File: config.mk
export PLATFORM = asap7
export DESIGN_NAME = steak_grill_tracker
export DESIGN_NICKNAME = d
export VERILOG_FILES = /design/src/rtl/steak_pkg.sv /design/src/rtl/steak_side_timer.sv /design/src/rtl/steak_grill_tracker.sv
export SDC_FILE = /design/constraint.sdc
export NUM_CORES = 1
export LEC_CHECK = 0
export BUFFER_PORTS_ARGS = -buffer_cell BUFx2_ASAP7_75t_R
export CORE_ASPECT_RATIO = 0.75
export CORE_MARGIN = 1
export CORE_UTILIZATION = 40
export CORNER = TC
export DETAILED_ROUTE_END_ITERATION = 10
export GPL_TIMING_DRIVEN = 0
export PLACE_DENSITY = 0.73
export SLEW_MARGIN = 0
export SYNTH_ARGS = -nofsm -noshare
export SYNTH_HDL_FRONTEND = slang
export SYNTH_SLANG_ARGS = --single-unit
File: constraint.sdc
# times in ps, capacitances in fF
create_clock -name clk -period 790 [get_ports clk]
set_input_delay 39.5 -clock clk [delete_from_list [all_inputs] [get_ports clk]]
set_output_delay 39.5 -clock clk [all_outputs]
set_load 0.5 [all_outputs]
File: src/rtl/steak_pkg.sv
// Shared types and grading constants for the steak grill tracker.
package steak_pkg;

  typedef enum logic [2:0] {
    IDLE   = 3'd0,
    COOK_A = 3'd1,
    COOK_B = 3'd2,
    BURNT  = 3'd3
  } state_e;

  localparam logic [4:0] PTS_RAW    = 5'd0;
  localparam logic [4:0] PTS_COOKED = 5'd5;
  localparam logic [4:0] PTS_DONE   = 5'd10;

endpackage

File: src/rtl/steak_side_timer.sv
// Saturating seconds counter for one side of the steak, with its grade and
// a look-ahead burn compare on the value it is about to take.
module steak_side_timer
  import steak_pkg::*;
#(
  parameter int TIME_W = 6,
  parameter int RARE_T = 5,
  parameter int DONE_T = 8,
  parameter int BURN_T = 12
) (
  input  logic              clk,
  input  logic              reset,
  input  logic              clear_i,
  input  logic              inc_i,
  output logic [TIME_W-1:0] time_o,
  output logic [4:0]        pts_o,
  output logic              burn_o
);

  localparam logic [TIME_W-1:0] RARE_V = RARE_T[TIME_W-1:0];
  localparam logic [TIME_W-1:0] DONE_V = DONE_T[TIME_W-1:0];
  localparam logic [TIME_W-1:0] BURN_V = BURN_T[TIME_W-1:0];

  logic [TIME_W-1:0] time_q;
  logic [TIME_W-1:0] time_d;

  always_comb begin
    time_d = time_q;
    if (clear_i) begin
      time_d = '0;
    end else if (inc_i && (time_q != '1)) begin
      time_d = time_q + 1'b1;
    end
  end

  always_ff @(posedge clk or posedge reset) begin
    if (reset) begin
      time_q <= '0;
    end else begin
      time_q <= time_d;
    end
  end

  // Burn is judged on the post-increment value so the FSM can leave on the same edge.
  assign burn_o = (time_d >= BURN_V);

  always_comb begin
    pts_o = PTS_RAW;
    if (time_q >= DONE_V) begin
      pts_o = PTS_DONE;
    end else if (time_q >= RARE_V) begin
      pts_o = PTS_COOKED;
    end
  end

  assign time_o = time_q;

endmodule

File: src/rtl/steak_grill_tracker.sv
// Tracks one steak through place/cook/flip/serve/burn and keeps a running score.
// Optional STEAK_FLIP_PENALTY_EN deducts points for excessive flipping.
module steak_grill_tracker
  import steak_pkg::*;
#(
  parameter int TIME_W  = 6,
  parameter int RARE_T  = 5,
  parameter int DONE_T  = 8,
  parameter int BURN_T  = 12,
  parameter int SCORE_W = 8
) (
  input  logic               clk,
  input  logic               reset,
  input  logic               tick,
  input  logic               place,
  input  logic               flip,
  input  logic               serve,
  output logic [2:0]         state,
  output logic [TIME_W-1:0]  time_a,
  output logic [TIME_W-1:0]  time_b,
  output logic               burnt,
  output logic               serve_valid,
  output logic [SCORE_W-1:0] serve_score,
  output logic [SCORE_W-1:0] total_score
);

  state_e             state_q;
  logic               serveValid_q;
  logic [SCORE_W-1:0] serveScore_q;
  logic [SCORE_W-1:0] totalScore_q;
  logic [SCORE_W-1:0] serveScore_d;
  logic [SCORE_W-1:0] totalScore_d;
  logic [SCORE_W:0]   totalSum;
  logic [SCORE_W-1:0] baseScore;

  logic       clearSides;
  logic       incA;
  logic       incB;
  logic       burnA;
  logic       burnB;
  logic       burnNow;
  logic       cooking;
  logic [4:0] ptsA;
  logic [4:0] ptsB;

  assign cooking    = (state_q == COOK_A) || (state_q == COOK_B);
  assign clearSides = (state_q == IDLE) && place;
  // A serve in the same cycle swallows the tick.
  assign incA       = (state_q == COOK_A) && tick && !serve;
  assign incB       = (state_q == COOK_B) && tick && !serve;
  assign burnNow    = (incA && burnA) || (incB && burnB);

  steak_side_timer #(
    .TIME_W(TIME_W), .RARE_T(RARE_T), .DONE_T(DONE_T), .BURN_T(BURN_T)
  ) u_side_a (
    .clk(clk), .reset(reset), .clear_i(clearSides), .inc_i(incA),
    .time_o(time_a), .pts_o(ptsA), .burn_o(burnA)
  );

  steak_side_timer #(
    .TIME_W(TIME_W), .RARE_T(RARE_T), .DONE_T(DONE_T), .BURN_T(BURN_T)
  ) u_side_b (
    .clk(clk), .reset(reset), .clear_i(clearSides), .inc_i(incB),
    .time_o(time_b), .pts_o(ptsB), .burn_o(burnB)
  );

  assign baseScore = {{(SCORE_W-5){1'b0}}, ptsA} + {{(SCORE_W-5){1'b0}}, ptsB};

`ifdef STEAK_FLIP_PENALTY_EN
  logic [3:0]         flips_q;
  logic [SCORE_W-1:0] penalty;

  always_ff @(posedge clk or posedge reset) begin
    if (reset) begin
      flips_q <= '0;
    end else if (clearSides) begin
      flips_q <= '0;
    end else if (cooking && flip && !serve && (flips_q != 4'hF)) begin
      flips_q <= flips_q + 4'd1;
    end
  end

  // The first flip is free; every further flip costs one point, floored at zero.
  assign penalty      = (flips_q > 4'd1) ? {{(SCORE_W-4){1'b0}}, flips_q - 4'd1} : '0;
  assign serveScore_d = (baseScore > penalty) ? (baseScore - penalty) : '0;
`else
  assign serveScore_d = baseScore;
`endif

  assign totalSum     = {1'b0, totalScore_q} + {1'b0, serveScore_q};
  assign totalScore_d = totalSum[SCORE_W] ? '1 : totalSum[SCORE_W-1:0];

  always_ff @(posedge clk or posedge reset) begin
    if (reset) begin
      state_q      <= IDLE;
      serveValid_q <= 1'b0;
      serveScore_q <= '0;
      totalScore_q <= '0;
    end else begin
      serveValid_q <= 1'b0;
      if (serveValid_q) begin
        totalScore_q <= totalScore_d;
      end
      case (state_q)
        IDLE: begin
          if (place) state_q <= COOK_A;
        end
        COOK_A, COOK_B: begin
          if (serve) begin
            serveValid_q <= 1'b1;
            serveScore_q <= serveScore_d;
            state_q      <= IDLE;
          end else if (burnNow) begin
            state_q <= BURNT;
          end else if (flip) begin
            state_q <= (state_q == COOK_A) ? COOK_B : COOK_A;
          end
        end
        BURNT: begin
          if (serve) begin
            serveValid_q <= 1'b1;
            serveScore_q <= '0;
            state_q      <= IDLE;
          end
        end
        default: state_q <= IDLE;
      endcase
    end
  end

  assign state       = state_q;
  assign burnt       = (state_q == BURNT);
  assign serve_valid = serveValid_q;
  assign serve_score = serveScore_q;
  assign total_score = totalScore_q;

endmodule
# --- Word-level counts from Yosys, hierarchy flattened ---
# Cells that the tools add are included.
totals:
  regBits: 32
  inputBits: 6
op_classes:
  add_sub_neg: 4
  order_cmp: 6
  eq_ne: 9
  mux: 21
  n_reduce_logical: 17
op_table:
  columns: ["op", "n"]
  rows:
  - ["greater-or-equal comparator 6 x 4 -> 1 bit, second input constant", 4]
  - ["2-to-1 mux 6 bit", 4]
  - ["2-to-1 mux 8 bit", 3]
  - ["2-to-1 mux 3 bit", 7]
  - ["one-hot mux 8 bit (2 select lines)", 1]
  - ["adder 6 x 1 -> 6 bit, second input constant", 2]
  - ["greater-or-equal comparator 6 x 3 -> 1 bit, second input constant", 2]
  - ["!= test 6 bit, second input constant", 2]
  - ["2-to-1 mux 5 bit", 2]
  - ["adder 8 x 8 -> 9 bit", 1]
  - ["logical AND 1 bit", 9]
  - ["one-hot mux 3 bit (3 select lines)", 1]
  - ["adder 5 x 5 -> 6 bit", 1]
  - ["== test 3 x 2 -> 1 bit, second input constant", 2]
  - ["!= test 2 bit, second input constant", 3]
  - ["AND reduction 3 bit", 2]
  - ["!= test 4 bit, second input constant", 1]
  - ["== test 3 x 1 -> 1 bit, second input constant", 1]
  - ["logical NOT 3 bit", 1]
  - ["OR reduction 3 bit", 1]
  - ["2-to-1 mux 1 bit", 2]
  - ["2-to-1 mux 2 bit", 1]
  - ["nonzero test 2 bit", 1]
  - ["OR reduction 2 bit", 1]
  - ["2 further kinds", 2]

# --- Longest topological paths before layout ---
# Gate-level depths: netlist (run 1).
logic_depth:
  word_depth: 12
  mapped_depth: 9
  ltp_nobuf: 9

# --- Modules after synthesis ---
# From an unflattened synthesis (run 1), not the netlist that was laid out.
unflattened:
  hier_cells: 231
  hier_area_um2: 30.108
modules_own_cells:
  columns: ["module", "instances", "cells_per_inst", "area_each_um2"]
  rows:
  - ["steak_grill_tracker", 1, 139, 18.735]
  - ["steak_side_timer at u_side_b", 1, 46, 5.701]
  - ["steak_side_timer at u_side_a", 1, 46, 5.672]

# --- Least setup slack after synthesis (run 1) ---
# No wires, ideal clock.
synth_path:
  path_type: "reg2reg"
  startpoint: "reg serveScore_q[3] (netlist: serve_score[3])"
  endpoint: "reg totalScore_q[2] (netlist: total_score[2])"
  setup_time_ps: 28.3
  arrival_ps: 310.3
  t_required_ps: 761.7
  setup_slack_ps: 451.4
  path_stages_with_launch: 9
  period_less_slack_ps: 338.6
  path_cell_list: "DFFASRHQNx1 -> FAx1 -> FAx1 -> FAx1 -> FAx1 -> INVx1 -> AND3x1 -> NOR2x1 -> AOI22x1"
synth_via:
  elab_chain_cells: 2
synth_lines:
  columns: ["item", "line_no", "source"]
  rows:
  - ["start, declared", "steak_grill_tracker.sv:29", "logic [SCORE_W-1:0] serveScore_q;"]
  - ["start signal, assigned", "steak_grill_tracker.sv:111", "serveScore_q <= serveScore_d;"]
  - ["adder 8 x 8 -> 9 bit", "steak_grill_tracker.sv:90", "assign totalSum = {1'b0, totalScore_q} + {1'b0, serveScore_q};"]
  - ["2-to-1 mux 8 bit", "steak_grill_tracker.sv:91", "assign totalScore_d = totalSum[SCORE_W] ? '1 : totalSum[SCORE_W-1:0];"]
  - ["end signal, assigned", "steak_grill_tracker.sv:102", "totalScore_q <= totalScore_d;"]
  - ["end, declared", "steak_grill_tracker.sv:30", "logic [SCORE_W-1:0] totalScore_q;"]
# Every way passes these cells.
# A chain may end at the register's enable or synchronous reset.

# --- Final worst setup path (run 1) ---
layout_path:
  startpoint: "reg serveScore_q[0] (netlist: serve_score[0])"
  endpoint: "reg totalScore_q[4] (netlist: total_score[4])"
# The elaborated chain is that of the path after synthesis.

==> results of run 1 <==
-- placed cells by master, fill, tap and decap left out, drive strengths merged --
master / count
AND2: 1
AND3: 13
AND4: 1
AO21: 5
AO32: 1
AOI21: 4
AOI211: 2
AOI22: 3
BUF: 54
DFFASRHQN: 27
FA: 4
INV: 37
NAND2: 11
NOR2: 6
OA21: 3
OA211: 7
OAI21: 8
OR2: 7
OR3: 9
OR4: 10
OR5: 3
TIEHI: 27
TIELO: 4
XNOR2: 2
-- routing by layer --
metal,routed length [µm],global-route usage
M2,173,0.137
M3,206,0.106
M4,49,0.0224
M5,20,0.0261
M6,0,0
M7,0,0
-- cell type report --
cell class | count | area, µm² | share of cell area
Buffer | 15 | 1.30 | 0.0439
Tie cell | 31 | 1.36 | 0.0459
Multi-Input combinational cell | 100 | 10.7 | 0.363
Sequential cell | 27 | 10.2 | 0.346
Tap cell | 48 | 1.40 | 0.0474
Inverter | 37 | 1.69 | 0.0573
Clock buffer | 4 | 0.292 | 0.00987
Timing Repair Buffer | 35 | 2.55 | 0.0864
-- worst min-delay path, delay by kind of cell --
family	cells	cell delay, ps
AOI/OAI and AO/OA	2	28
buffers and inverters	1	18
-- per-stage QoR --
step                hold slack (ps)   util  power, mW  cell area, µm²  worst slack (ps)
floorplan                      35.0      -     0.0851            25.3               451
global placement               56.5  0.505     0.0986            29.2               434
detailed placement             57.3  0.505     0.0993            29.2               431
CTS                            11.5  0.512      0.116            29.5               428
global route                   11.6  0.512      0.120            29.5               418
finish                         12.8  0.512      0.115            29.5               430
-- repair_timing --
action                                 CTS  global route
setup buffers                            0             0
hold buffers                             1             0
endpoints found under the hold margin    1             0
-- registers in the layout (all words and copies together), names as in the netlist --
register,flops
total_score,8
u_side_a.time_o,6
u_side_b.time_o,6
serve_score,4
state,2
serve_valid,1
-- power breakdown --
group	total, mW	leakage [nW]	switching [mW]	internal, mW
sequential	0.0476	4.21	0.00714	0.0404
clock	0.0170	0.273	0.0118	0.00519
combinational	0.0503	18.8	0.0274	0.0229
-- cells by family (layout without fill, tap and decap cells) --
group / Yosys count / after routing / share of synthesized area
buf+inv: 52 / 91 / 0.124
compound gates: 33 / 33 / 0.161
simple gates: 61 / 61 / 0.237
xor+xnor: 2 / 2 / 0.0146
other cells: 2 / 31 / 0.00364
fa+ha+maj: 4 / 4 / 0.0340
flops: 27 / 27 / 0.426
-- path summary, 6_finish.rpt --
check	endpoint	slack (ps)	depth (start not counted)
max	total_score[4]$_DFFE_PP0P_	430	9
min reg2reg	serve_score[4]$_DFFE_PP0P_	55	1
max reg2reg	total_score[4]$_DFFE_PP0P_	430	9
max in group asynchronous	u_side_b.time_o[1]$_DFF_PP0_	712	2
min in group asynchronous	total_score[6]$_DFFE_PP0P_	36	2
min	state[1]$_DFFE_PP0P_	13	3
==> flow_metrics.tcl, run 1 <==
set metrics [dict create \
    status "completed" \
    maxSlewViolCount 0 \
    synth_ff_type "DFFASRHQNx1" \
    synth_cells 181 \
    yosys.area.top_type_share 0.426 \
    clock_skew_ps 5.42 \
    synth_top_area_cell "DFFASRHQNx1" \
    grt_first_pass_wirelength_um 739 \
    grt_use_total 0.0594 \
    worst_setup_path_start_kind "flop" \
    finalSetupViolations 0 \
    cts_made_buffers 3 \
    n_antenna_cell 0 \
    core_um2 57.7 \
    drv_cap 0 \
    final-instance-count-excl-fill 297 \
    syn_area_um2 24.0 \
    synth_commonest_cells "INVx1 (35), DFFASRHQNx1 (27), AND3x1 (11), BUFx2 (11), NAND2x1 (11)" \
    maxSlewHeadroom 0.289 \
    die_area_um2 95.4 \
    end_kind "flop" \
    cpPeakStageDelay_ps 72 \
    cts-resized-gates 0 \
    drive_above_1_share 0.309 \
    cp.arrival_ps 393 \
    die_w_um 10.9 \
    min_path_type "in -> reg" \
    syn_area_per_cell_um2 0.133 \
    io_buffers 34 \
    start_util 0.416 \
    tns_ps 0 \
    nNetsFinal 260 \
    crit_chain "OR2x2, FAx1, FAx1, FAx1, FAx1, INVx1, AND3x1, NOR2x1, AOI22x1" \
    grt_pass1_vias 1576 \
    die_h_um 8.71 \
    io_pins 39 \
    irDropWorstVdd_mv 1.31 \
    period_needed_ps 360 \
    r2r-start "serve_score[0]$_DFFE_PP0P_" \
    grt_max_degree 28 \
    first_pass_iters 4 \
    cts_tree "built" \
    timing.fmax_mhz 2780 \
    yosysMostFrequentCell "INVx1" \
    synth-async-reset-ratio 1.00 \
    row_count 24 \
    synth_sequential_area_ratio 0.426 \
    p_per_area_mw_per_mm2 3890 \
    critical_path_class "reg -> reg" \
    rsz0062_at_grt "false" \
    nFillCells 352 \
    synth_area_leaders "DFFASRHQNx1 (43%), INVx1 (6.4%), OR4x1 (4.2%)" \
    finalWirelength_um 449 \
    place_hpwl_um 360 \
    vias_per_cell 5.88 \
    min_period_over_period 0.456 \
    cp_top_family "adder cells" \
    crit_required_ps 823 \
    drc 0 \
    synthDistinctLibCells 31 \
    hold_violations 0 \
    gp_congestion 0.537 \
    clk_transition_reported_paths_ps 45 \
    tightest_slew_ps 227 \
    crit_slowest_cell "DFFASRHQNx1" \
    antenna_left 0 \
    routedWlPerCell_um 1.51 \
    cp_num_buf_inv 1 \
    p_leak_nw 23.3 \
    ys_ff_latch 27 \
    area_delta_synth_final_pct 22.9 \
    h-tree-depth 1 \
    clockRootBuffer "BUFx2" \
    crit_fanout 4 \
    clock_latency_ps 52 \
    grt_overflow 0 \
    crit_path_frequent_cell "FAx1" \
    clk_path_buf_depth 2 \
    placedCellCount 292 \
    cts_sinks 27 \
    setup.worst_path.start "serve_score[0]$_DFFE_PP0P_" \
    ys_warn_count 1 \
    drtIter0Drc 84 \
    min_from "flip" \
    vias 1746 \
]
Power figures use the tool's default switching activity.
==> run 2, diff against run 1 <==
- clock period: 790 -> 346 ps (I/O delays scaled with it)
==> flow_metrics.tcl, run 2 (synthesized netlist as in run 1, its figures left out) <==
set metrics [dict create \
    status "completed" \
    irDropWorstVdd_mv 3.00 \
    die_area_um2 95.4 \
    cts_sinks 27 \
    vias_per_cell 5.89 \
    hold_violations 0 \
    io_buffers 34 \
    drc 0 \
    m2_usage 0.140 \
    clk_path_buf_depth 2 \
    h-tree-depth 1 \
    critical_path_class "reg -> reg" \
    clk_transition_reported_paths_ps 45 \
    vias 1801 \
    largest_reg_flops 8 \
    clock_skew_ps 5.47 \
    routedWlPerCell_um 1.49 \
    drive_above_1_share 0.337 \
    min_path_type "in -> reg" \
    final_common_cell "BUFx2" \
    grt_use_total 0.0602 \
    area_delta_synth_final_pct 26.1 \
    worst_setup_path_start_kind "flop" \
    cp-endpoint "total_score[0]$_DFFE_PP0P_" \
    totalPowerFinal_mw 0.269 \
    io_pins 39 \
    cpPeakStageDelay_ps 69 \
    gp_congestion 0.537 \
    busiest_layer "M2" \
    grt_first_pass_wirelength_um 750 \
    antenna_left 0 \
    min_period_over_period 0.991 \
    period_needed_ps 343 \
    crit_required_ps 385 \
    core_um2 57.7 \
    cp_num_buf_inv 2 \
    row_count 24 \
    nNetsFinal 269 \
    crit_path_frequent_cell "FAx1" \
    cp.arrival_ps 382 \
    grt_max_degree 28 \
    grt_overflow 0 \
    grt_pass1_vias 1609 \
    final_cell_mix "BUFx2 (53), INVx1 (34), DFFASRHQNx1 (27), TIEHIx1 (27)" \
    crit_fanout 3 \
    finalWirelength_um 457 \
    tightest_slew_ps 228 \
    first_pass_iters 3 \
    timing.fmax_mhz 2920 \
    grt_use_m3 0.108 \
    drtIter0Drc 64 \
    p_leak_nw 24.8 \
    die_h_um 8.71 \
    maxSlewHeadroom 0.286 \
    reg2reg_to "total_score[0]$_DFFE_PP0P_" \
    die_w_um 10.9 \
    reg2reg_setup_slack_ps 3 \
    r2r_cells 9 \
    n_antenna_cell 0 \
    cp.depth 9 \
    end_kind "flop" \
    p_per_area_mw_per_mm2 8870 \
    maxSlewViolCount 0 \
    cts_tree "built" \
    setup.worst_path.start "serve_score[0]$_DFFE_PP0P_" \
    cp_top_family "adder cells" \
    rsz0062_at_grt "true" \
    clockRootBuffer "BUFx2" \
    r2r-start "serve_score[0]$_DFFE_PP0P_" \
    tns_ps 0 \
    place_hpwl_um 360 \
    drv_cap 0 \
    m4_usage 0.0224 \
    crit_slowest_cell "DFFASRHQNx1" \
    start_util 0.416 \
    finalSetupViolations 0 \
    cts_made_buffers 3 \
    crit_chain "OR2x2, FAx1, FAx1, FAx1, FAx1, BUFx3, OR3x1, INVx2, AO32x1" \
    clock_latency_ps 52 \
]
[run 2: cell count changes in the layout (fill, tap and decap cells not counted)]
cell / previous run / this run
BUFx3: 1 / 7
BUFx2: 50 / 53
INVx1: 35 / 34
INVx2: 1 / 2
[run 2: layout make-up]
| type | instances | area (µm²) |
|---|---|---|
| plain buffers | 15 | 1.30 |
| multi-input cells | 100 | 10.7 |
| inverters | 37 | 1.71 |
| tie cells | 31 | 1.36 |
| well taps | 48 | 1.40 |
| fillers | 347 | 27.4 |
| clock buffers | 4 | 0.292 |
| repair buffers | 44 | 3.30 |
| flip-flops and latches | 27 | 10.2 |
[run 2: where the power goes]
part / total (mW) / switching, mW / internal [mW]
combinational: 0.122 / 0.0646 / 0.0572
sequential: 0.108 / 0.0158 / 0.0923
clock: 0.0388 / 0.0270 / 0.0119
total: 0.269 / 0.107 / 0.161
[run 2: worst min path at each step]
stage	startpoint	endpoint	slack [ps]	cells after the start
after floorplan	serve	state[1]$_DFFE_PP0P_	13	1
after global placement	serve	state[1]$_DFFE_PP0P_	40	2
after detailed placement	serve	state[1]$_DFFE_PP0P_	41	2
after CTS	flip	state[1]$_DFFE_PP0P_	4	4
after global routing	flip	state[1]$_DFFE_PP0P_	4	4
final	flip	state[1]$_DFFE_PP0P_	5	4
[run 2: metrics by stage]
stage	util	cells	hold WS, ps	cell area, µm²	worst slack (ps)
after floorplan	-	210	12.8	25.3	7.41
after detailed placement	0.505	292	40.8	29.2	-13.3
after global routing	0.525	306	4.48	30.3	-7.39
after CTS	0.521	304	3.85	30.1	-2.72
after global placement	0.505	292	39.7	29.2	-10.2
final	0.525	306	5.33	30.3	3.00
[run 2: worst reg2reg max path: stages (launching register included)]
cell	delay [ps]
DFFASRHQNx1	69
OR2x2	30
FAx1	30
FAx1	33
FAx1	37
FAx1	33
BUFx3	28
OR3x1	34
INVx2	13
AO32x1	24
[run 2: timing repair]
| item | CTS | global route |
|---|---|---|
| pin swaps | 5 | 9 |
| setup endpoints to repair | 7 | 4 |
| hold buffers | 4 | 0 |
| gates cloned | 0 | 0 |
| endpoints found under the hold margin | 3 | 0 |
| resized for setup | 0 | 1 |
| setup buffers | 4 | 2 |
[run 2: layer usage]
metal | part of all wire | up-vias | routed length (µm)
M1 | - | 700 | -
M2 | 0.38 | 968 | 175
M3 | 0.46 | 108 | 210
M4 | 0.11 | 25 | 50
M5 | 0.044 | 0 | 20
M6 | 0 | 0 | 0
M7 | 0 | - | 0
==> run 3, diff against run 2 <==
- CORE_ASPECT_RATIO: 0.75 -> not set
- TNS_END_PERCENT: not set -> 30
==> flow_metrics.tcl, run 3 (synthesized netlist as in run 1, its figures left out) <==
set metrics [dict create \
    finalSetupViolations 3 \
    m3_length_um 231 \
    grt_use_total 0.0598 \
    placed_area_um2 29.4 \
    area_delta_synth_final_pct 27.2 \
    crit_slowest_cell "DFFASRHQNx1" \
    nFillCells 347 \
    tightest_slew_ps 228 \
    cp.arrival_ps 395 \
    crit_path_frequent_cell "FAx1" \
    largest_reg_flops 8 \
    wl_m4_um 30 \
    critical_path_class "reg -> reg" \
    violations "negative setup slack" \
    crit_fanout 3 \
    status "finished, violations left" \
    drtIter0Drc 13 \
    start_util 0.412 \
    setup_ws_ps -7.77 \
    min_path_type "in -> reg" \
    place_hpwl_um 346 \
    drv_cap 0 \
    final_cell_mix "BUFx2 (52), INVx1 (34), DFFASRHQNx1 (27), TIEHIx1 (27)" \
    clockRootBuffer "BUFx2" \
    finalWirelength_um 447 \
    p_per_area_mw_per_mm2 9120 \
    clk_path_buf_depth 2 \
    clock_latency_ps 52 \
    cts_made_buffers 3 \
    die_w_um 9.75 \
    io_buffers 34 \
    n_antenna_cell 0 \
    grt_first_pass_wirelength_um 760 \
    row_count 28 \
    routedWlPerCell_um 1.43 \
    die_area_um2 95.1 \
    final_core_util 0.524 \
    min_period_over_period 1.02 \
    final-instance-count-excl-fill 313 \
    first_pass_iters 4 \
    hold_violations 0 \
    cpPeakStageDelay_ps 69 \
    die_h_um 9.75 \
    maxSlewHeadroom 0.289 \
    drive_above_1_share 0.335 \
    wl_m2_um 160 \
    worst_setup_path_start_kind "flop" \
    irDropWorstVdd_mv 2.20 \
    nNetsFinal 268 \
    cts_sinks 27 \
    placedCellCount 300 \
    io_pins 39 \
    vias_per_cell 5.80 \
    reg2reg_setup_slack_ps -8 \
    gp_congestion 0.536 \
    drc 0 \
    vias 1815 \
    clock_skew_ps 6.09 \
    h-tree-depth 1 \
    period_needed_ps 354 \
    final_area_um2 30.6 \
    rsz0062_at_grt "true" \
    maxSlewViolCount 0 \
    post-place-ws_ps -17.3 \
    end_kind "flop" \
    crit_chain "OR2x2, FAx1, FAx1, FAx1, FAx1, BUFx3, OR3x1, INVx2, AO32x1" \
    grt_overflow 0 \
    clk_transition_reported_paths_ps 48 \
    grt_pass1_vias 1748 \
    crit_required_ps 387 \
    grt_max_degree 28 \
    core_um2 58.4 \
    p_leak_nw 24.8 \
    timing.fmax_mhz 2830 \
    cts_tree "built" \
    antenna_left 0 \
    final_common_cell "BUFx2" \
    tns_ps -13.8 \
]
## run 3: repair_timing
action / CTS / global route
hold buffers: 4 / 0
hold endpoints to repair: 3 / 0
resized for setup: 0 / 1
pin swaps: 5 / 9
endpoints found under the setup margin: 7 / 7
setup buffers: 3 / 2
## run 3: cell type report
cell class | count | area, µm² | area share
Buffer | 15 | 1.30 | 0.0424
Clock buffer | 4 | 0.423 | 0.0138
Inverter | 37 | 1.71 | 0.0558
Multi-Input combinational cell | 100 | 10.7 | 0.351
Sequential cell | 27 | 10.2 | 0.335
Tap cell | 56 | 1.63 | 0.0534
Tie cell | 31 | 1.36 | 0.0443
Timing Repair Buffer | 43 | 3.21 | 0.105
## run 3: per-stage QoR
step | power [mW] | hold WS (ps)
CTS | 0.278 | 3.82
finish | 0.279 | 6.59
global placement | 0.225 | 40.1
global route | 0.290 | 5.47
floorplan | 0.194 | 12.8
detailed placement | 0.227 | 40.4
## run 3: routing by layer
metal  part of all wire  global-route usage
M7                    0                   0
M4                0.067              0.0131
M6                    0                   0
M5                0.056              0.0303
M3                 0.52               0.123
M2                 0.36               0.124
## run 3: worst max-delay path: cells and delay by family, from the launching register on
family / cells / cell delay (ps)
AO/OA/AOI/OAI: 1 / 25
adder cells (fa/ha/maj): 4 / 140
flip-flops: 1 / 69
buffers and inverters: 2 / 43
AND/OR/NAND/NOR: 2 / 65
## run 3: path summary, 6_finish.rpt
| check | startpoint | end | depth (start not counted) |
|---|---|---|---|
| worst max-delay path | serve_score[0]$_DFFE_PP0P_ | total_score[0]$_DFFE_PP0P_ | 9 |
| worst min-delay path | flip | state[1]$_DFFE_PP0P_ | 4 |
| worst max register to register | serve_score[0]$_DFFE_PP0P_ | total_score[0]$_DFFE_PP0P_ | 9 |
| worst min register to register | total_score[2]$_DFFE_PP0P_ | total_score[2]$_DFFE_PP0P_ | 1 |
| max in group asynchronous | reset | u_side_b.time_o[0]$_DFF_PP0_ | 2 |
| min in group asynchronous | reset | u_side_a.time_o[3]$_DFF_PP0_ | 2 |
## run 3: power by group
| group | switching [mW] | internal (mW) | total [mW] | leakage [nW] |
|---|---|---|---|---|
| registers | 0.0157 | 0.0923 | 0.108 | 4.21 |
| clock network | 0.0280 | 0.0211 | 0.0492 | 0.512 |
| logic | 0.0645 | 0.0571 | 0.122 | 20.1 |
